This design was run with modified .lib files in place of the original ASAP7 PDK's. Gate delays, capacitances and power were changed (see the excerpt below), so these are not the results of the original ASAP7. The PDK's .lef, .gds and wire RC files are unchanged.

$ cat config.mk
export PLATFORM = asap7
export DESIGN_NAME = branch_ovf_resolver
export DESIGN_NICKNAME = d
export VERILOG_FILES = /design/src/rtl/branch_ovf_resolver.sv
export SDC_FILE = /design/constraint.sdc
export NUM_CORES = 1
export LEC_CHECK = 0
export ABC_AREA = 0
export BUFFER_PORTS_ARGS = -buffer_cell BUFx2_ASAP7_75t_R
export CAP_MARGIN = 20
export CORE_ASPECT_RATIO = 0.75
export CORE_UTILIZATION = 42
export CORNER = WC
export DETAILED_ROUTE_END_ITERATION = 10
export PLACE_DENSITY = 0.74
export SLEW_MARGIN = 30
export SYNTH_ARGS = -nofsm -noshare
export SYNTH_HDL_FRONTEND = slang
export SYNTH_SLANG_ARGS = --single-unit
export WC_NLDM_LIB_FILES = /design/modified/asap7sc7p5t_AO_RVT_SS_nldm_211120.lib /design/modified/asap7sc7p5t_INVBUF_RVT_SS_nldm_220122.lib /design/modified/asap7sc7p5t_OA_RVT_SS_nldm_211120.lib /design/modified/asap7sc7p5t_SIMPLE_RVT_SS_nldm_211120.lib /design/modified/asap7sc7p5t_SEQ_RVT_SS_nldm_220123.lib
$ cat constraint.sdc
# times in ps, capacitances in fF
create_clock -name i_clock -period 355 [get_ports i_clock]
set_input_delay 17.75 -clock i_clock [delete_from_list [all_inputs] [get_ports i_clock]]
set_output_delay 17.75 -clock i_clock [all_outputs]
set_load 0.5 [all_outputs]
$ cat src/rtl/branch_ovf_resolver.sv
// ---------------------------------------------------------------------------
// branch_ovf_resolver
// Purpose: resolves bne/blt from the execute-stage comparator flags into a
//          registered PC redirect plus a multi-cycle flush, and turns
//          add/addi/sub overflow into a handshaked $rstatus write request.
//          Execute is stalled while a redirect or exception is in progress.
// Ports:
//   i_clock, i_reset            clock (rising edge), async active-high reset
//   i_ex_valid / o_ex_ready     execute-stage handshake (ready only in IDLE)
//   i_ex_opcode, i_ex_alu_op    instruction decode fields
//   i_ex_target                 precomputed branch target (PC+1+N)
//   i_isNotEqual, i_isLessThan  comparator flags
//   i_overflow                  ALU overflow flag
//   o_redirect_valid/o_redirect_pc  one-cycle fetch redirect and its target
//   o_flush                     squash fetch/decode, FLUSH_CYCLES cycles
//   o_stall                     NOT o_ex_ready
//   o_rstatus_valid/i_rstatus_ready/o_rstatus_data  $rstatus write request
//   o_taken_count               saturating count of taken branches
// ---------------------------------------------------------------------------
module branch_ovf_resolver #(
   parameter int unsigned PC_W         = 32,
   parameter int unsigned FLUSH_CYCLES = 2,
   parameter int unsigned CNT_W        = 16
) (
   input  logic              i_clock,
   input  logic              i_reset,
   input  logic              i_ex_valid,
   output logic              o_ex_ready,
   input  logic [4:0]        i_ex_opcode,
   input  logic [4:0]        i_ex_alu_op,
   input  logic [PC_W-1:0]   i_ex_target,
   input  logic              i_isNotEqual,
   input  logic              i_isLessThan,
   input  logic              i_overflow,
   output logic              o_redirect_valid,
   output logic [PC_W-1:0]   o_redirect_pc,
   output logic              o_flush,
   output logic              o_stall,
   output logic              o_rstatus_valid,
   input  logic              i_rstatus_ready,
   output logic [31:0]       o_rstatus_data,
   output logic [CNT_W-1:0]  o_taken_count
);

   localparam int unsigned FCNT_W   = 4;
   localparam int unsigned CODE_W   = 2;
   localparam logic [FCNT_W-1:0] FLUSH_LOAD = FCNT_W'(FLUSH_CYCLES - 1);

   localparam logic [4:0] OP_RTYPE = 5'b00000;
   localparam logic [4:0] OP_BNE   = 5'b00010;
   localparam logic [4:0] OP_ADDI  = 5'b00101;
   localparam logic [4:0] OP_BLT   = 5'b00110;
   localparam logic [4:0] ALU_ADD  = 5'b00000;
   localparam logic [4:0] ALU_SUB  = 5'b00001;

   typedef enum logic [1:0] {
      S_IDLE     = 2'd0,
      S_FLUSH    = 2'd1,
      S_EXC_WAIT = 2'd2
   } state_t;

   state_t              r_state;
   state_t              w_state_nxt;
   logic [FCNT_W-1:0]   r_flush_cnt;
   logic [FCNT_W-1:0]   w_flush_cnt_nxt;

   logic                r_redirect_valid;
   logic [PC_W-1:0]     r_redirect_pc;
   logic                r_flush;
   logic                r_rstatus_valid;
   logic [CODE_W-1:0]   r_exc_code;
   logic [CNT_W-1:0]    r_taken_count;

   logic                w_redirect_valid_nxt;
   logic [PC_W-1:0]     w_redirect_pc_nxt;
   logic                w_flush_nxt;
   logic                w_rstatus_valid_nxt;
   logic [CODE_W-1:0]   w_exc_code_nxt;
   logic [CNT_W-1:0]    w_taken_count_nxt;

   logic                w_ready;
   logic                w_accept;
   logic                w_taken;
   logic [CODE_W-1:0]   w_code;
   logic                w_exc;

   // Decode of the presented instruction; only meaningful when w_accept.
   always_comb begin
      w_ready  = (r_state == S_IDLE);
      w_accept = i_ex_valid && w_ready;
      w_taken  = ((i_ex_opcode == OP_BNE) && i_isNotEqual) ||
                 ((i_ex_opcode == OP_BLT) && i_isLessThan);
      w_code   = '0;
      if (i_overflow) begin
         if ((i_ex_opcode == OP_RTYPE) && (i_ex_alu_op == ALU_ADD))
            w_code = 2'd1;
         else if (i_ex_opcode == OP_ADDI)
            w_code = 2'd2;
         else if ((i_ex_opcode == OP_RTYPE) && (i_ex_alu_op == ALU_SUB))
            w_code = 2'd3;
      end
      w_exc = (w_code != '0);
   end

   // State register.
   always_ff @(posedge i_clock or posedge i_reset) begin
      if (i_reset) begin
         r_state     <= S_IDLE;
         r_flush_cnt <= '0;
      end else begin
         r_state     <= w_state_nxt;
         r_flush_cnt <= w_flush_cnt_nxt;
      end
   end

   // Next-state logic; the flush counter tracks remaining flush cycles.
   always_comb begin
      w_state_nxt     = r_state;
      w_flush_cnt_nxt = r_flush_cnt;
      case (r_state)
         S_IDLE: begin
            if (w_accept && w_taken) begin
               w_state_nxt     = S_FLUSH;
               w_flush_cnt_nxt = FLUSH_LOAD;
            end else if (w_accept && w_exc) begin
               w_state_nxt = S_EXC_WAIT;
            end
         end
         S_FLUSH: begin
            if (r_flush_cnt == '0)
               w_state_nxt = S_IDLE;
            else
               w_flush_cnt_nxt = r_flush_cnt - FCNT_W'(1);
         end
         S_EXC_WAIT: begin
            if (i_rstatus_ready)
               w_state_nxt = S_IDLE;
         end
         default: w_state_nxt = S_IDLE;
      endcase
   end

   // Next values of the registered outputs.
   always_comb begin
      w_redirect_valid_nxt = w_accept && w_taken;
      w_redirect_pc_nxt    = r_redirect_pc;
      w_exc_code_nxt       = r_exc_code;
      w_taken_count_nxt    = r_taken_count;
      w_flush_nxt          = (w_state_nxt == S_FLUSH);
      w_rstatus_valid_nxt  = (w_state_nxt == S_EXC_WAIT);
      if (w_accept && w_taken) begin
         w_redirect_pc_nxt = i_ex_target;
         if (r_taken_count != '1)
            w_taken_count_nxt = r_taken_count + CNT_W'(1);
      end
      if (w_accept && !w_taken && w_exc)
         w_exc_code_nxt = w_code;
   end

   // Output registers.
   always_ff @(posedge i_clock or posedge i_reset) begin
      if (i_reset) begin
         r_redirect_valid <= 1'b0;
         r_redirect_pc    <= '0;
         r_flush          <= 1'b0;
         r_rstatus_valid  <= 1'b0;
         r_exc_code       <= '0;
         r_taken_count    <= '0;
      end else begin
         r_redirect_valid <= w_redirect_valid_nxt;
         r_redirect_pc    <= w_redirect_pc_nxt;
         r_flush          <= w_flush_nxt;
         r_rstatus_valid  <= w_rstatus_valid_nxt;
         r_exc_code       <= w_exc_code_nxt;
         r_taken_count    <= w_taken_count_nxt;
      end
   end

   // Handshake outputs decode from state only: no path from the flag inputs.
   assign o_ex_ready       = w_ready;
   assign o_stall          = !w_ready;
   assign o_redirect_valid = r_redirect_valid;
   assign o_redirect_pc    = r_redirect_pc;
   assign o_flush          = r_flush;
   assign o_rstatus_valid  = r_rstatus_valid;
   assign o_rstatus_data   = {{(32 - CODE_W){1'b0}}, r_exc_code};
   assign o_taken_count    = r_taken_count;

endmodule

$ cat asap7_excerpts/config.mk
# Excerpt of asap7/config.mk
# A value set with ?= is a default, which the design's own settings replace.
export DONT_USE_CELLS          = *x1p*_ASAP7* *xp*_ASAP7*
export DONT_USE_CELLS          += SDF* ICG*
export PLACE_DENSITY ?= 0.60
export MIN_ROUTING_LAYER       ?= M2
export MIN_CLK_ROUTING_LAYER   ?= M4
export MAX_ROUTING_LAYER       ?= M7
$ cat asap7_excerpts/tech.lef
# Excerpt of asap7/lef/asap7_tech_1x_201209.lef
LAYER M1
  TYPE ROUTING ;
  DIRECTION VERTICAL ;
  PITCH 0.036 ;
  WIDTH 0.018 ;
END M1
LAYER M2
  TYPE ROUTING ;
  DIRECTION HORIZONTAL ;
  WIDTH 0.018 ;
  PITCH 0.045 0.036 ;
END M2
LAYER M3
  TYPE ROUTING ;
  DIRECTION VERTICAL ;
  PITCH 0.036 ;
  WIDTH 0.018 ;
END M3
LAYER M4
  TYPE ROUTING ;
  DIRECTION HORIZONTAL ;
  PITCH 0.048 ;
  WIDTH 0.024 ;
END M4
LAYER M5
  TYPE ROUTING ;
  DIRECTION VERTICAL ;
  PITCH 0.048 ;
  WIDTH 0.024 ;
END M5
LAYER M6
  TYPE ROUTING ;
  DIRECTION HORIZONTAL ;
  PITCH 0.064 ;
  WIDTH 0.032 ;
END M6
LAYER M7
  TYPE ROUTING ;
  DIRECTION VERTICAL ;
  PITCH 0.064 ;
  WIDTH 0.032 ;
  TYPE ROUTING ;
  DIRECTION VERTICAL ;
END M7
# Excerpt of asap7/lef/asap7sc7p5t_28_R_1x_220121a.lef
SITE asap7sc7p5t
  CLASS CORE ;
  SIZE 0.054 BY 0.270 ;
END asap7sc7p5t
$ cat asap7_excerpts/setRC.tcl
# Excerpt of asap7/setRC.tcl
# kohm/um and fF/um, for estimates until the routed wires are extracted.
set_layer_rc -layer M2 -resistance 4.62311E-02 -capacitance 1.84542E-01
set_layer_rc -layer M3 -resistance 3.63251E-02 -capacitance 1.53955E-01
set_layer_rc -layer M4 -resistance 2.03083E-02 -capacitance 1.89434E-01
set_layer_rc -layer M5 -resistance 1.93005E-02 -capacitance 1.71593E-01
set_layer_rc -layer M6 -resistance 1.18619E-02 -capacitance 1.76146E-01
set_layer_rc -layer M7 -resistance 1.25311E-02 -capacitance 1.47030E-01
set_wire_rc -signal -resistance 3.23151E-02 -capacitance 1.73323E-01
set_wire_rc -clock -resistance 5.13971E-02 -capacitance 1.44549E-01
$ cat asap7_excerpts/modified/cells.lib
/* modified .lib: these are not the original PDK's values */
/* Excerpt of the modified library that the flow read. Cells: for some kinds of gate, the type with
   the most instances after synthesis of the first run. Some cells of the worst setup path after
   layout of the first run are included. Delay tables are given for some arcs of that path, cut to
   the rows and columns near its slews and loads. Where several tables fit an arc's edges, the
   slowest sets its delay; tables that set no delay on this path are left out. The other tables are
   samples, cut to their first index points. All files have the units and conditions of the first.
   Everything else is left out. */
/* /design/modified/asap7sc7p5t_AO_RVT_SS_nldm_211120.lib (modified) */
library (asap7sc7p5t_AO_RVT_SS_nldm_211120) {
  delay_model : table_lookup;
  capacitive_load_unit (1,ff);
  leakage_power_unit : "1pW";
  time_unit : "1ps";
  voltage_unit : "1V";
  input_threshold_pct_fall : 50;
  input_threshold_pct_rise : 50;
  nom_voltage : 0.63;
  output_threshold_pct_fall : 50;
  output_threshold_pct_rise : 50;
  slew_lower_threshold_pct_fall : 10;
  slew_lower_threshold_pct_rise : 10;
  slew_upper_threshold_pct_fall : 90;
  slew_upper_threshold_pct_rise : 90;
  lu_table_template (delay_template_7x7_x1) {
    variable_1 : input_net_transition;
    variable_2 : total_output_net_capacitance;
  }
  cell (AOI21x1_ASAP7_75t_R) {
    area : 0.11664;
    leakage_power () {
      value : 669.245;
    }
    pin (Y) {
      direction : output;
      function : "(!A1 * !B) + (!A2 * !B)";
      timing () {
        related_pin : "A1";
        timing_sense : negative_unate;
        timing_type : combinational;
        cell_rise (delay_template_7x7_x1) {
          index_1 ("5, 10");
          index_2 ("0.36, 0.72");
          values ( \
            "7.2267, 8.70162", \
            "7.94004, 9.4257" \
          );
        }
      }
    }
    pin (A1) {
      direction : input;
      capacitance : 0.772088;
      rise_capacitance : 0.765607;
      fall_capacitance : 0.772088;
    }
    pin (A2) {
      direction : input;
      capacitance : 0.664014;
      rise_capacitance : 0.664014;
      fall_capacitance : 0.662327;
    }
    pin (B) {
      direction : input;
      capacitance : 0.799762;
      rise_capacitance : 0.799762;
      fall_capacitance : 0.79818;
    }
  }
}
/* /design/modified/asap7sc7p5t_INVBUF_RVT_SS_nldm_220122.lib (modified) */
library (asap7sc7p5t_INVBUF_RVT_SS_nldm_211120) {
  lu_table_template (delay_template_7x7_x1) {
    variable_1 : input_net_transition;
    variable_2 : total_output_net_capacitance;
  }
  cell (BUFx2_ASAP7_75t_R) {
    area : 0.0729;
    leakage_power () {
      value : 924.091;
    }
    pin (Y) {
      direction : output;
      function : "A";
    }
    pin (A) {
      direction : input;
      capacitance : 0.41533;
      rise_capacitance : 0.41533;
      fall_capacitance : 0.415227;
    }
  }
  cell (BUFx3_ASAP7_75t_R) {
    area : 0.08748;
    pin (Y) {
      direction : output;
      function : "A";
      timing () {
        related_pin : "A";
        timing_sense : positive_unate;
        timing_type : combinational;
        cell_fall (delay_template_7x7_x1) {
          index_1 ("20, 40, 80, 160");
          index_2 ("11.52, 23.04");
          values ( \
            "48.6398, 67.405", \
            "55.5145, 74.1461", \
            "66.7898, 85.5303", \
            "81.6806, 100.707" \
          );
        }
      }
    }
    pin (A) {
      direction : input;
      capacitance : 0.48192;
      rise_capacitance : 0.481878;
      fall_capacitance : 0.48192;
    }
  }
  cell (INVx1_ASAP7_75t_R) {
    area : 0.04374;
    leakage_power () {
      value : 311.15;
    }
    pin (Y) {
      direction : output;
      function : "!A";
      timing () {
        related_pin : "A";
        timing_sense : negative_unate;
        timing_type : combinational;
        cell_rise (delay_template_7x7_x1) {
          index_1 ("5, 10");
          index_2 ("0.72, 1.44, 2.88");
          values ( \
            "6.35906, 9.35891, 15.2824", \
            "7.49152, 10.5121, 16.4423" \
          );
        }
      }
    }
    pin (A) {
      direction : input;
      capacitance : 0.578766;
      rise_capacitance : 0.578766;
      fall_capacitance : 0.578112;
    }
  }
}
/* /design/modified/asap7sc7p5t_OA_RVT_SS_nldm_211120.lib (modified) */
library (asap7sc7p5t_OA_RVT_SS_nldm_211120) {
  lu_table_template (delay_template_7x7_x1) {
    variable_1 : input_net_transition;
    variable_2 : total_output_net_capacitance;
  }
  power_lut_template (power_template_7x7_x1) {
    variable_1 : input_transition_time;
    variable_2 : total_output_net_capacitance;
  }
  cell (OA21x2_ASAP7_75t_R) {
    area : 0.10206;
    leakage_power () {
      value : 1148.01;
    }
    pin (Y) {
      direction : output;
      function : "(A1 * B) + (A2 * B)";
      timing () {
        related_pin : "B";
        timing_sense : positive_unate;
        timing_type : combinational;
        when : "(A1 * !A2)";
        cell_rise (delay_template_7x7_x1) {
          index_1 ("20, 40, 80");
          index_2 ("1.44, 2.88, 5.76");
          values ( \
            "27.1333, 31.5945, 39.3975", \
            "30.9444, 35.403, 43.2047", \
            "37.3, 41.8886, 49.8342" \
          );
        }
      }
      internal_power () {
        related_pin : "B";
        when : "(!A1 * A2)";
        rise_power (power_template_7x7_x1) {
          index_1 ("5, 10, 20");
          index_2 ("1.44, 2.88");
          values ( \
            "0.1115, 0.116398", \
            "0.10994, 0.114665", \
            "0.107305, 0.111584" \
          );
        }
      }
    }
    pin (A1) {
      direction : input;
      capacitance : 0.487355;
      rise_capacitance : 0.482914;
      fall_capacitance : 0.487355;
    }
    pin (A2) {
      direction : input;
      capacitance : 0.515778;
      rise_capacitance : 0.515778;
      fall_capacitance : 0.515038;
    }
    pin (B) {
      direction : input;
      capacitance : 0.505028;
      rise_capacitance : 0.505028;
      fall_capacitance : 0.49927;
    }
  }
}
/* /design/modified/asap7sc7p5t_SIMPLE_RVT_SS_nldm_211120.lib (modified) */
library (asap7sc7p5t_SIMPLE_RVT_SS_nldm_211120) {
  lu_table_template (delay_template_7x7_x1) {
    variable_1 : input_net_transition;
    variable_2 : total_output_net_capacitance;
  }
  power_lut_template (power_template_7x7_x1) {
    variable_1 : input_transition_time;
    variable_2 : total_output_net_capacitance;
  }
  cell (AND2x2_ASAP7_75t_R) {
    area : 0.08748;
    leakage_power () {
      value : 813.046;
    }
    pin (Y) {
      direction : output;
      function : "(A * B)";
      timing () {
        related_pin : "A";
        timing_sense : positive_unate;
        timing_type : combinational;
        cell_rise (delay_template_7x7_x1) {
          index_1 ("5, 10");
          index_2 ("1.44, 2.88");
          values ( \
            "15.5824, 18.7068", \
            "16.3676, 19.4905" \
          );
        }
      }
    }
    pin (A) {
      direction : input;
      capacitance : 0.51462;
      rise_capacitance : 0.51462;
      fall_capacitance : 0.502727;
    }
    pin (B) {
      direction : input;
      capacitance : 0.563946;
      rise_capacitance : 0.563371;
      fall_capacitance : 0.563946;
    }
  }
  cell (NAND2x1_ASAP7_75t_R) {
    area : 0.08748;
    leakage_power () {
      value : 591.542;
    }
    pin (Y) {
      direction : output;
      function : "(!A) + (!B)";
      timing () {
        related_pin : "B";
        timing_sense : negative_unate;
        timing_type : combinational;
        cell_rise (delay_template_7x7_x1) {
          index_1 ("40, 80, 160");
          index_2 ("0.72, 1.44");
          values ( \
            "16.636, 21.1591", \
            "22.1566, 28.3048", \
            "29.7158, 38.2145" \
          );
        }
      }
      internal_power () {
        related_pin : "B";
        rise_power (power_template_7x7_x1) {
          index_1 ("5, 10");
          index_2 ("0.72, 1.44");
          values ( \
            "0.109932, 0.113371", \
            "0.105417, 0.109723" \
          );
        }
      }
    }
    pin (A) {
      direction : input;
      capacitance : 0.758417;
      rise_capacitance : 0.758417;
      fall_capacitance : 0.731784;
    }
    pin (B) {
      direction : input;
      capacitance : 0.758044;
      rise_capacitance : 0.757969;
      fall_capacitance : 0.758044;
    }
  }
  cell (NOR2x1_ASAP7_75t_R) {
    area : 0.08748;
    leakage_power () {
      value : 730.366;
    }
    pin (Y) {
      direction : output;
      function : "(!A * !B)";
      timing () {
        related_pin : "A";
        timing_sense : negative_unate;
        timing_type : combinational;
        cell_rise (delay_template_7x7_x1) {
          index_1 ("5, 10, 20");
          index_2 ("0.72, 1.44");
          values ( \
            "12.9686, 17.2932", \
            "14.4864, 18.8431", \
            "17.114, 21.5033" \
          );
        }
      }
    }
    pin (A) {
      direction : input;
      capacitance : 0.723958;
      rise_capacitance : 0.703081;
      fall_capacitance : 0.723958;
    }
    pin (B) {
      direction : input;
      capacitance : 0.735854;
      rise_capacitance : 0.735854;
      fall_capacitance : 0.734527;
    }
  }
  cell (OR3x1_ASAP7_75t_R) {
    area : 0.08748;
    leakage_power () {
      value : 564.818;
    }
    pin (Y) {
      direction : output;
      function : "(A) + (B) + (C)";
      timing () {
        related_pin : "B";
        timing_sense : positive_unate;
        timing_type : combinational;
        cell_fall (delay_template_7x7_x1) {
          index_1 ("10, 20");
          index_2 ("5.76, 11.52");
          values ( \
            "55.9048, 77.6484", \
            "57.5138, 79.2604" \
          );
        }
      }
    }
    pin (A) {
      direction : input;
      capacitance : 0.411884;
      rise_capacitance : 0.411884;
      fall_capacitance : 0.411329;
    }
    pin (B) {
      direction : input;
      capacitance : 0.383177;
      rise_capacitance : 0.378232;
      fall_capacitance : 0.383177;
    }
    pin (C) {
      direction : input;
      capacitance : 0.383568;
      rise_capacitance : 0.376868;
      fall_capacitance : 0.383568;
    }
  }
  cell (TIEHIx1_ASAP7_75t_R) {
    area : 0.04374;
    leakage_power () {
      value : 0.631971;
    }
    pin (H) {
      direction : output;
      function : "1";
    }
  }
  cell (XNOR2x2_ASAP7_75t_R) {
    area : 0.16038;
    leakage_power () {
      value : 1180.79;
    }
    pin (Y) {
      direction : output;
      function : "(A * B) + (!A * !B)";
      timing () {
        related_pin : "A";
        timing_sense : positive_unate;
        timing_type : combinational;
        when : "B";
        cell_rise (delay_template_7x7_x1) {
          index_1 ("5, 10");
          index_2 ("1.44, 2.88, 5.76");
          values ( \
            "27.0698, 32.0655, 40.6972", \
            "28.1932, 33.1907, 41.8233" \
          );
        }
      }
    }
    pin (A) {
      direction : input;
      capacitance : 0.839038;
      rise_capacitance : 0.838281;
      fall_capacitance : 0.839038;
    }
    pin (B) {
      direction : input;
      capacitance : 0.798676;
      rise_capacitance : 0.798676;
      fall_capacitance : 0.719493;
    }
  }
}
/* /design/modified/asap7sc7p5t_SEQ_RVT_SS_nldm_220123.lib (modified) */
library (asap7sc7p5t_SEQ_RVT_SS_nldm_220123) {
  lu_table_template (delay_template_7x7) {
    variable_1 : input_net_transition;
    variable_2 : total_output_net_capacitance;
  }
  power_lut_template (passive_power_template_7x1) {
    variable_1 : input_transition_time;
  }
  cell (DFFASRHQNx1_ASAP7_75t_R) {
    area : 0.37908;
    leakage_power () {
      value : 1842.02;
    }
    pin (QN) {
      direction : output;
      function : "IQN";
      timing () {
        related_pin : "CLK";
        timing_sense : non_unate;
        timing_type : rising_edge;
        cell_rise (delay_template_7x7) {
          index_1 ("10, 20, 40");
          index_2 ("2.88, 5.76");
          values ( \
            "64.2702, 78.7742", \
            "66.6933, 81.1974", \
            "71.1906, 85.6999" \
          );
        }
      }
    }
    pin (CLK) {
      direction : input;
      capacitance : 0.494739;
      rise_capacitance : 0.494739;
      fall_capacitance : 0.494071;
      internal_power () {
        when : "(!D * !RESETN * !SETN * !QN)";
        rise_power (passive_power_template_7x1) {
          index_1 ("5, 10, 20");
          values ( \
            "0.104011, 0.103241, 0.102021" \
          );
        }
      }
    }
    pin (D) {
      direction : input;
      capacitance : 0.601705;
      rise_capacitance : 0.601705;
      fall_capacitance : 0.59473;
    }
    pin (RESETN) {
      direction : input;
      capacitance : 0.802588;
      rise_capacitance : 0.802588;
      fall_capacitance : 0.799215;
    }
    pin (SETN) {
      direction : input;
      capacitance : 1.17011;
      rise_capacitance : 1.17011;
      fall_capacitance : 1.16953;
    }
    ff (IQN,IQNN) {
      clear : "!SETN";
      clocked_on : "CLK";
      next_state : "!D";
      preset : "!RESETN";
    }
  }
}
The following results are with the modified .lib, not the original.
==> Use of the excerpt's cells after synthesis of the first run <==
{ "synth_cells_by_type": {"columns": ["lib_cell", "count", "total_area_um2"], "rows": [
  ["INVx1", 63, 2.756],
  ["DFFASRHQNx1", 57, 21.608],
  ["NAND2x1", 38, 3.324],
  ["BUFx2", 35, 2.552],
  ["OA21x2", 34, 3.470],
  ["OR3x1", 13, 1.137],
  ["XNOR2x2", 6, 0.962],
  ["NOR2x1", 6, 0.525],
  ["AND2x2", 4, 0.350],
  ["BUFx3", 3, 0.262],
  ["AOI21x1", 2, 0.233],
  ["TIEHIx1", 1, 0.044],
  ["types not in the excerpt (16)", 46, 5.628],
  ["all cells", 308, 42.851]
]} }

==> Cell delays on the worst setup path of the routed design of the first run <==
Extracted parasitics: loads include the wires, and delays are computed at the effective capacitance, not at the whole load.
{ "layout_launch": {"path_type": "reg2reg", "launch_clk_at_ps": 84.2} }
{ "layout_arcs": {"columns": ["lib_cell", "pins", "edge_in_out", "wire_delay_in_ps", "input_slew_ps", "output_load_fF", "cell_delay_ps"], "rows": [
  ["DFFASRHQNx1", "CLK->QN", "rise->rise", 0.0, 30.4, 3.81, 73.6],
  ["NAND2x2", "B->Y", "rise->fall", 0.3, 49.9, 2.05, 15.3],
  ["OR3x1", "C->Y", "fall->fall", 0.1, 16.9, 1.00, 36.3],
  ["OR3x1", "B->Y", "fall->fall", 0.1, 16.4, 8.28, 65.5],
  ["BUFx3", "A->Y", "fall->fall", 2.2, 74.6, 14.00, 67.3],
  ["NAND2x1", "B->Y", "fall->rise", 3.6, 59.1, 0.69, 19.0],
  ["OA21x2", "B->Y", "rise->rise", 0.1, 20.4, 0.82, 25.3]
]} }
{ "layout_path_end": {"arrival_time_ps": 393.1, "required_ps": 419.1, "slack_ps": 26.0} }

The following results are with the modified .lib, not the original.
==> results by group, run 1 <==
STA
  – Unrepaired setup endpoints after global routing: no
  – Fin crit period: 329 ps
  – Slew HR: 54.1%
  – PnR worst setup slack: 26.0 ps
  – Final hold vios: 0
  – Slew Limit Fails: 0
  – Fmax: 3040 MHz
  – Fin crit share: 92.7%
  – Tightest Pin Transition: 147 ps
  – Hold Slack: 4.52 ps
  – Setup_tns: 0 ps
  – Final setup viols: 0
  – Final clock skew: 5.44 ps

Clocking
  – CTS sink count: 57
  – Post-CTS Setup Repair Bufs: 0
  – Clock tree root buffer cell: BUFx4
  – Total CTS buffers: 9
  – H-Tree Level Count: 3
  – Clock transition at path regs: 31 ps
  – TritonCTS clock tree: done
  – CTS max path bufs: 2
  – Insertion delay to the later sink of the worst-skew pair: 84 ps

Place
  – # port buffers: 103
  – DP HPWL: 657 µm
  – Area post-placement: 53.0 µm²
  – DP Cell Count: 523
  – Post-place setup slack: 33.5 ps
  – GPL Wtd Cong: 0.526

Final layout
  – Fillers: 556
  – Post-layout util: 60.4%
  – Share of cells above drive strength 1: 45.4%
  – Non-filler cells, final: 615
  – Post-Layout Inst Area: 60.6 µm²
  – Syn-to-layout area delta: 41.4%
  – Diode count: 0
  – Fin nets: 596

Route
  – Detailed Route WL: 882 µm
  – Routed Antenna Nets: 0
  – Total number of vias: 3,307
  – Drt wl/cell: 1.43 µm
  – DR pass1 iterations: 3
  – DR iter-0 viols: 37
  – Drt via density: 5.38
  – DRC Markers: 0

Synthesis
  – Synth Warn #: 1
  – Simple-gate share of the synthesized area: 19.2%
  – Adder-cell share of the synthesized area: 0%
  – Yosys reg bits: 57
  – Avg Inst Size Synth: 0.139 µm²
  – Complex-gate fraction of the synthesized area: 10.9%
  – Main synth FF type: DFFASRHQNx1
  – Xor-xnor portion of the synthesized cell area: 4.29%
  – Ys async rst share: 100%
  – Main combinational cell family by area after synthesis: simple AND/OR/NAND/NOR gates
  – Largest cells by area after synthesis: DFFASRHQNx1, OA21x2, NAND2x1, INVx1, BUFx2
  – Cell Area, Synth: 42.9 µm²
  – Count leader, synth: INVx1
  – Commonest cells post-synth: INVx1, DFFASRHQNx1, NAND2x1
  – Syn Inst Count: 308
  – Count of cell types in the netlist: 28
  – Post-synthesis sequential area ratio: 50.4%
  – Synth top area share: 50.4%
  – Yosys top cell by area: DFFASRHQNx1

Worst setup path
  – Worst Setup Start Kind: register
  – Maximum fanout along the worst path: 19
  – Worst setup EP type: register
  – Setup Crit Path Kind: reg -> reg
  – Worst path arrival time: 393 ps
  – Req. time, crit path: 419 ps

Die
  – Die Y: 10.7 µm
  – Die Footprint: 147 µm²
  – I/O pins: 134
  – Initial Utilization: 42.7%
  – Cell Rows: 32
  – Die width: 13.7 µm
  – Core Area: 100 µm²

Power and ir drop
  – Leak: 295 nW
  – Total power: 274 µW
  – Max VDD drop: 1.77 mV
  – Pwr per Cell Area: 4530 nW/µm²

Run
  – MaxCap Viol Count: 0

Global routing
  – Total track usage: 7.66%
  – Vias in the first global route: 3,443
  – Largest net degree at the start of global routing: 32
  – First-pass GRT wire length: 1430 µm
  – Grt ovf: 0

Worst hold path
  – HP Class: in -> reg

Status
  – Outcome: complete, no violations
power breakdown:
group	switching, mW	total (mW)	internal, mW
Combinational	0.0403	0.0813	0.0408
Sequential	0.0170	0.0924	0.0753
Clock	0.0547	0.101	0.0459
Total	0.112	0.274	0.162
what timing repair did:
item | CTS | global route
hold endpoints to repair | 67 | 0
gates resized for setup | 0 | 0
hold buffers | 77 | 0
routing by layer:
| layer | up-vias | routed length [µm] | global-route usage [%] |
|---|---|---|---|
| M7 | - | 0 | 0 |
| M3 | 214 | 414 | 15.4 |
| M5 | 0 | 78 | 3.85 |
| M2 | 1694 | 293 | 14.1 |
| M4 | 90 | 96 | 4.47 |
| M6 | 0 | 0 | 0 |
| M1 | 1309 | - | - |
critical path: stages (launching register included):
cell	delay (ps)
DFFASRHQNx1	74
NAND2x2	15
OR3x1	36
OR3x1	65
BUFx3	67
NAND2x1	19
OA21x2	25
sequential cells by signal (all words and copies together) (netlist names):
name and flops:
r_state 1, r_flush_cnt 4, o_redirect_pc 32, o_rstatus_valid 1
o_taken_count 16, r_exc_code 2, o_redirect_valid 1
cell usage in the layout (no fill, tap or decap), types with 2 or more instances in the layout:
| cell type | Yosys | layout |
|---|---|---|
| NOR3x1 | 2 | 2 |
| INVx1 | 63 | 62 |
| AOI21x1 | 2 | 2 |
| NOR2x1 | 6 | 6 |
| OR4x1 | 11 | 11 |
| TIELOx1 | 1 | 30 |
| XNOR2x1 | 5 | 5 |
| DFFASRHQNx1 | 57 | 57 |
| BUFx3 | 3 | 4 |
| BUFx2 | 35 | 180 |
| NAND2x1 | 38 | 38 |
| OR2x2 | 2 | 2 |
| OR5x1 | 4 | 4 |
| XNOR2x2 | 6 | 6 |
| AND4x1 | 2 | 2 |
| TIEHIx1 | 1 | 57 |
| BUFx4 | 0 | 9 |
| OAI22x1 | 2 | 2 |
| BUFx10 | 0 | 2 |
| INVx3 | 0 | 2 |
| AND2x2 | 4 | 4 |
| OA21x2 | 34 | 34 |
| OAI21x1 | 4 | 4 |
| BUFx6f | 4 | 3 |
| OR3x1 | 13 | 13 |
| AND3x1 | 4 | 4 |
area by class of cell:
| cell class | count | area [µm²] | share of cell area (%) |
|---|---|---|---|
| multi-input cells | 143 | 14.7 | 24.3 |
| inverters | 63 | 2.77 | 4.57 |
| repair buffers | 186 | 13.8 | 22.8 |
| flip-flops and latches | 57 | 21.6 | 35.7 |
| clock buffers | 13 | 1.85 | 3.06 |
| well taps | 64 | 1.87 | 3.08 |
| clock inverters | 2 | 0.146 | 0.241 |
| tie cells | 87 | 3.81 | 6.28 |
cell families (layout without fill, tap and decap cells):
| kind of cell | count (synthesis) | after routing |
|---|---|---|
| AOI/OAI and AO/OA | 44 | 44 |
| xor gates and xnor gates | 11 | 11 |
| buffers and inverters | 106 | 264 |
| DFF | 57 | 57 |
| other | 2 | 87 |
| and+or+nand+nor | 88 | 88 |
worst paths after layout:
kind | start | to | slack, ps | cells past startpoint
max in group asynchronous | i_reset | o_taken_count[4] | 229 | 4
max reg2reg | r_state[0] | o_redirect_pc[9] | 26 | 6
min reg2reg | o_taken_count[15] | o_taken_count[15] | 55 | 1
max | r_state[0] | o_redirect_pc[9] | 26 | 6
min | i_ex_opcode[3] | o_taken_count[14] | 5 | 5
min in group asynchronous | i_reset | o_redirect_pc[19] | 5 | 3
Power figures use the tool's default switching activity.
==> run 2, diff against run 1 <==
CORE_ASPECT_RATIO = not set   (was 0.75)
The following results are with the modified .lib, not the original.
==> run 2 against run 1 <==
- maximum frequency down 0.87%
- cell count up 3.4%
- clock-buffer cell count stayed put
- critical path depth increased by 1
==> results by group, run 2 (synthesized netlist as in run 1, its figures left out) <==
Worst hold path
  – Hold path depth: 4 (-1)
  – HP Class: in -> reg

Final layout
  – Non-filler cells, final: 636 (+3.4%)
  – Number of flip-flops in the largest register: 32 (unchanged)
  – Flip-flop and latch area: 21.6 µm² (unchanged)
  – Commonest non-fill, non-tap cells in the layout: BUFx2, INVx1, DFFASRHQNx1, TIEHIx1, NAND2x1
  – Share of cells above drive strength 1: 46.4% (+1.1 points)
  – Syn-to-layout area delta: 42.7%
  – Fin nets: 606 (+1.7%)
  – Fillers: 550 (-1.1%)
  – Most common cell after layout, fill and taps aside: BUFx2
  – Diode count: 0 (unchanged)
  – Multi-input logic area: 14.7 µm² (unchanged)

Place
  – # port buffers: 103 (unchanged)
  – DP HPWL: 636 µm (-3.3%)
  – DP Cell Count: 532 (+1.7%)
  – GPL Wtd Cong: 0.542 (+3.1%)

Route
  – DRC Markers: 0 (unchanged)
  – DR pass1 iterations: 3 (unchanged)
  – Routed Antenna Nets: 0 (unchanged)
  – Drt wl/cell: 1.42 µm (-1.2%)
  – Total number of vias: 3,408 (+3.1%)
  – Detailed Route WL: 901 µm (+2.2%)
  – Drt via density: 5.36 (-0.35%)
  – DR iter-0 viols: 49 (+32%)

Die
  – Die Y: 12.1 µm (+13%)
  – I/O pins: 134 (unchanged)
  – Initial Utilization: 42.7% (about the same)
  – Cell Rows: 37 (+16%)
  – Die Footprint: 146 µm² (-0.29%)
  – Die width: 12.1 µm (-11%)
  – Core Area: 100 µm² (about the same)

Power and ir drop
  – Logic pwr share: 32.0% (+2.4 points)
  – Sw frac: 44.0% (+3.1 points)
  – Sequential power share: 35.8% (+2.1 points)
  – Clk network pwr share: 32.2% (-4.5 points)
  – Leak: 294 nW (-0.47%)
  – P_sw: 113 µW (+0.83%)
  – Max VDD drop: 1.81 mV (+2.2%)
  – Internal power: 144 µW (-11%)
  – Pwr per Cell Area: 4200 nW/µm² (-7.1%)

Clocking
  – CTS max path bufs: 2 (unchanged)
  – H-Tree Level Count: 3 (unchanged)
  – Post-CTS Setup Repair Bufs: 0 (unchanged)
  – CTS sink count: 57 (unchanged)
  – Insertion delay to the later sink of the worst-skew pair: 89 ps (+4 ps)
  – Clock transition at path regs: 47 ps (+15 ps)
  – Total CTS buffers: 9 (unchanged)
  – TritonCTS clock tree: done
  – Clock tree root buffer cell: BUFx2

Worst setup path
  – Maximum fanout along the worst path: 30 (+11)
  – Worst path arrival time: 399 ps (+6 ps)
  – Setup Crit Path Kind: reg -> reg
  – R2R depth: 7 (+1)
  – Req. time, crit path: 422 ps (+3 ps)
  – Worst setup EP type: register
  – Worst Setup Start Kind: register

STA
  – Final hold vios: 0 (unchanged)
  – Final setup viols: 0 (unchanged)
  – Fin crit period: 332 ps (+2.87 ps)
  – Fin crit share: 93.5% (+0.81 points)
  – Fmax: 3010 MHz (-0.87%)
  – Unrepaired setup endpoints after global routing: no
  – Tightest Pin Transition: 158 ps (+11.3 ps)
  – Slew HR: 50.6% (-3.5 points)
  – Final clock skew: 8.75 ps (+3.30 ps)
  – Slew Limit Fails: 0 (unchanged)
  – Setup_tns: 0 ps (unchanged)

Global routing
  – Largest net degree at the start of global routing: 36 (+13%)
  – First-pass GRT wire length: 1500 µm (+4.9%)
  – Total track usage: 7.71% (+0.047 points)
  – Vias in the first global route: 3,379 (-1.9%)
  – Grt ovf: 0 (unchanged)

Status
  – Outcome: complete, no violations

Run
  – MaxCap Viol Count: 0 (unchanged)
run 2: layout make-up:
class,count,share of cell area (%)
multi-input cells,143,24.1
clock buffers,13,2.03
well taps,74,3.53
tie cells,87,6.22
flip-flops and latches,57,35.3
repair buffers,196,23.9
inverters,63,4.53
clock inverters,3,0.358
run 2: worst max-delay path, stage by stage (launching register included):
cell	delay, ps
DFFASRHQNx1	81
NAND2x2	16
OR3x1	36
OR3x1	40
BUFx6f	45
BUFx6f	46
NAND2x1	14
OA21x2	24
run 2: routing by layer:
metal	part of all wire [%]	wire [µm]	track usage [%]	vias up
M1	-	-	-	1328
M2	37	329	16.1	1762
M3	46	418	14.6	243
M4	11	97	3.65	75
M5	6.0	54	3.91	0
M6	0	0	0	0
M7	0	0	0	-
run 2: timing repair:
item	in CTS	in global routing
hold buffers	83	5
gates resized for setup	0	0
endpoints found under the hold margin	69	5
run 2: power groups by stage:
| stage | clock, mW | combinational (mW) | sequential [mW] |
|---|---|---|---|
| floorplan | 0 | 0.0542 | 0.0912 |
| global placement | 0 | 0.0730 | 0.0931 |
| detailed placement | 0 | 0.0739 | 0.0938 |
| CTS | 0.0854 | 0.0815 | 0.0919 |
| global route | 0.0894 | 0.0895 | 0.0939 |
| finish | 0.0827 | 0.0822 | 0.0921 |
run 2: per-stage QoR:
step	setup slack, ps	hold slack [ps]	total power [mW]	instance area [µm²]	utilization (%)
final	23.1	9.95	0.257	61.1	60.9
after detailed placement	35.5	53.8	0.168	53.3	53.1
after floorplan	58.1	31.0	0.145	46.6	-
after CTS	28.0	0.0247	0.259	60.8	60.6
after global routing	10.6	0.524	0.273	61.1	60.9
after global placement	41.0	53.7	0.166	53.3	53.1
run 2: worst paths after layout:
| path | start | end | slack (ps) |
|---|---|---|---|
| worst max-delay path | o_rstatus_valid | o_redirect_pc[10] | 23 |
| worst min-delay path | i_ex_target[22] | o_redirect_pc[22] | 10 |
| worst max register to register | o_rstatus_valid | o_redirect_pc[10] | 23 |
| worst min register to register | r_flush_cnt[2] | r_flush_cnt[2] | 54 |
| max in group asynchronous | i_reset | o_redirect_pc[18] | 202 |
| min in group asynchronous | i_reset | o_redirect_pc[12] | 24 |
==> run 3, diff against run 2 <==
CORE_MARGIN = 2   (was not set)
PLACE_DENSITY = 0.71   (was 0.74)
The following results are with the modified .lib, not the original.
==> run 3 against run 2 <==
- sequential cell count is the same
- first-iteration DRC count decreased by 8.2%
- utilization grew 1.0 points
- worst hold slack lost 2.2 ps
- routed wire length grew 18%
- cell area down 1.1%
- maximum frequency shrank 3.0%
- sequential share of layout area rose by 0.38 points
- clock-buffer cell count decreased by 2
- register-to-register slack got worse by 10 ps
- critical endpoint is now o_redirect_pc[16]
- largest cell class unchanged
- largest power group unchanged
==> results by group, run 3 (synthesized netlist as in run 1, its figures left out) <==
Final layout
  – Fillers: 553 (+0.55%)
  – Number of flip-flops in the largest register: 32 (unchanged)
  – Non-filler cells, final: 630 (-0.94%)
  – Share of cells above drive strength 1: 46.1% (-0.38 points)
  – Flip-flop and latch area: 21.6 µm² (unchanged)
  – Most common cell after layout, fill and taps aside: BUFx2
  – Commonest non-fill, non-tap cells in the layout: BUFx2, INVx1, DFFASRHQNx1, TIEHIx1, NAND2x1
  – Diode count: 0 (unchanged)
  – Multi-input logic area: 14.7 µm² (unchanged)
  – Post-layout util: 61.9% (+1.0 points)
  – Fin nets: 603 (-0.50%)
  – Syn-to-layout area delta: 41.1%

Power and ir drop
  – Leak: 288 nW (-2.2%)
  – Sequential power share: 36.3% (+0.5 points)
  – Clk network pwr share: 30.7% (-1.5 points)
  – Logic pwr share: 32.9% (+0.9 points)
  – Max VDD drop: 1.49 mV (-18%)
  – Internal power: 137 µW (-4.4%)
  – P_sw: 115 µW (+1.8%)
  – Sw frac: 45.5% (+1.6 points)
  – Pwr per Cell Area: 4180 nW/µm² (-0.60%)

STA
  – Unrepaired setup endpoints after global routing: no
  – Fmax: 2920 MHz (-3.0%)
  – Setup_tns: 0 ps (unchanged)
  – Final setup viols: 0 (unchanged)
  – Fin crit period: 342 ps (+10.2 ps)
  – Slew HR: 57.6% (+7.1 points)
  – Tightest Pin Transition: 136 ps (-22.7 ps)
  – Final hold vios: 0 (unchanged)
  – Final clock skew: 8.87 ps (+0.120 ps)
  – Fin crit share: 96.4% (+2.9 points)
  – Slew Limit Fails: 0 (unchanged)
  – PnR worst setup slack: 12.9 ps (-10.2 ps)

Route
  – Routed Antenna Nets: 0 (unchanged)
  – DR pass1 iterations: 4 (+1)
  – Detailed Route WL: 1060 µm (+18%)
  – Drt wl/cell: 1.68 µm (+19%)
  – Drt via density: 5.39 (+0.66%)
  – Total number of vias: 3,398 (-0.29%)
  – DRC Markers: 0 (unchanged)
  – DR iter-0 viols: 45 (-8.2%)

Global routing
  – Largest net degree at the start of global routing: 32 (-11%)
  – First-pass GRT wire length: 1670 µm (+11%)
  – Vias in the first global route: 3,346 (-0.98%)
  – Grt ovf: 0 (unchanged)
  – Total track usage: 6.46% (-1.2 points)

Clocking
  – Clock tree root buffer cell: BUFx2
  – CTS sink count: 57 (unchanged)
  – Cts repair resizes: 0 (unchanged)
  – Insertion delay to the later sink of the worst-skew pair: 89 ps (about the same)
  – CTS max path bufs: 2 (unchanged)
  – TritonCTS clock tree: done
  – Clock transition at path regs: 51 ps (+4 ps)
  – H-Tree Level Count: 3 (unchanged)
  – Total CTS buffers: 9 (unchanged)

Worst setup path
  – Cell mode on critical path: OR3x1
  – Critical-path cell with the highest stage delay: DFFASRHQNx1
  – CP Cell Sequence: NAND2x2, OR3x1, OR3x1, BUFx3, NAND2x1, OA21x2
  – Maximum fanout along the worst path: 29 (-3.3%)
  – CP peak stage delay: 76 ps (-4 ps)
  – Worst setup EP type: register
  – Setup Crit Path Kind: reg -> reg
  – Worst path arrival time: 407 ps (+8 ps)
  – Req. time, crit path: 420 ps (-2 ps)
  – Worst Setup Start Kind: register

Die
  – Die Footprint: 199 µm² (+36%)
  – Die Y: 14.1 µm (+17%)
  – Cell Rows: 36 (-2.7%)
  – I/O pins: 134 (unchanged)
  – Core Area: 97.6 µm² (-2.7%)
  – Initial Utilization: 43.9% (+1.2 points)
  – Die width: 14.1 µm (+17%)

Place
  – DP HPWL: 795 µm (+25%)
  – # port buffers: 103 (unchanged)
  – GPL Wtd Cong: 0.549 (+1.4%)
  – DP Cell Count: 531 (-0.19%)
  – Post-place setup slack: 23.6 ps (-12.0 ps)

Run
  – MaxCap Viol Count: 0 (unchanged)

Worst hold path
  – HP Class: in -> reg

Status
  – Outcome: complete, no violations
-- run 3: cell types whose count changed in the layout (fill, tap and decap cells not counted), sizes merged --
| cell | before | now |
|---|---|---|
| BUF | 209 | 204 |
| INV | 66 | 67 |
-- run 3: critical path, delay by kind of cell, from the launching register on --
kind	cells	cell delay, ps
buffers and inverters	1	76
DFF	1	76
AOI/OAI and AO/OA	1	26
and+or+nand+nor	4	136
-- run 3: worst paths after layout --
path                       cells after the start  slack (ps)                 to            from
min in group asynchronous                      4          18  o_redirect_pc[13]         i_reset
hold reg to reg                                1          55     r_flush_cnt[2]  r_flush_cnt[2]
setup / recovery                               6          13  o_redirect_pc[16]      r_state[0]
setup reg to reg                               6          13  o_redirect_pc[16]      r_state[0]
max in group asynchronous                      5         206   o_redirect_pc[2]         i_reset
hold / removal                                 4           8   o_redirect_pc[9]  i_ex_target[9]
-- run 3: stage by stage --
step	hold slack, ps	power, mW	instance area, µm²
after floorplan	31.0	0.145	46.6
after global placement	53.4	0.168	53.1
after detailed placement	53.2	0.169	53.1
after CTS	0.856	0.255	60.4
after global routing	0.293	0.269	60.5
final	7.71	0.253	60.5
-- run 3: metal layers --
metal  GRT usage, %  routed length, µm  vias up
M5             2.64                 65        0
M7                0                  0        -
M2             13.0                359     1749
M4             4.09                169       72
M3             12.1                466      255
M6                0                  0        0
M1                -                  -     1322
-- run 3: cell type report --
type | instances | area share [%]
flip-flops and latches | 57 | 35.7
multi-input cells | 143 | 24.4
repair buffers | 193 | 23.5
tie cells | 87 | 6.29
inverters | 63 | 4.58
well taps | 72 | 3.47
clock buffers | 11 | 1.57
clock inverters | 4 | 0.482
-- run 3: repair_timing --
action                                 CTS  global route
hold buffers                            83             1
setup buffers                            0             0
endpoints found under the hold margin   64             1
setup endpoints to repair                0             0
-- run 3: power groups by stage --
stage | Clock [mW] | Combinational (mW) | Sequential [mW]
2_1_floorplan | 0 | 0.0542 | 0.0912
4_1_cts | 0.0797 | 0.0834 | 0.0918
3_5_place_dp | 0 | 0.0755 | 0.0935
5_1_grt | 0.0847 | 0.0909 | 0.0936
6_report | 0.0777 | 0.0833 | 0.0918
3_3_place_gp | 0 | 0.0740 | 0.0935
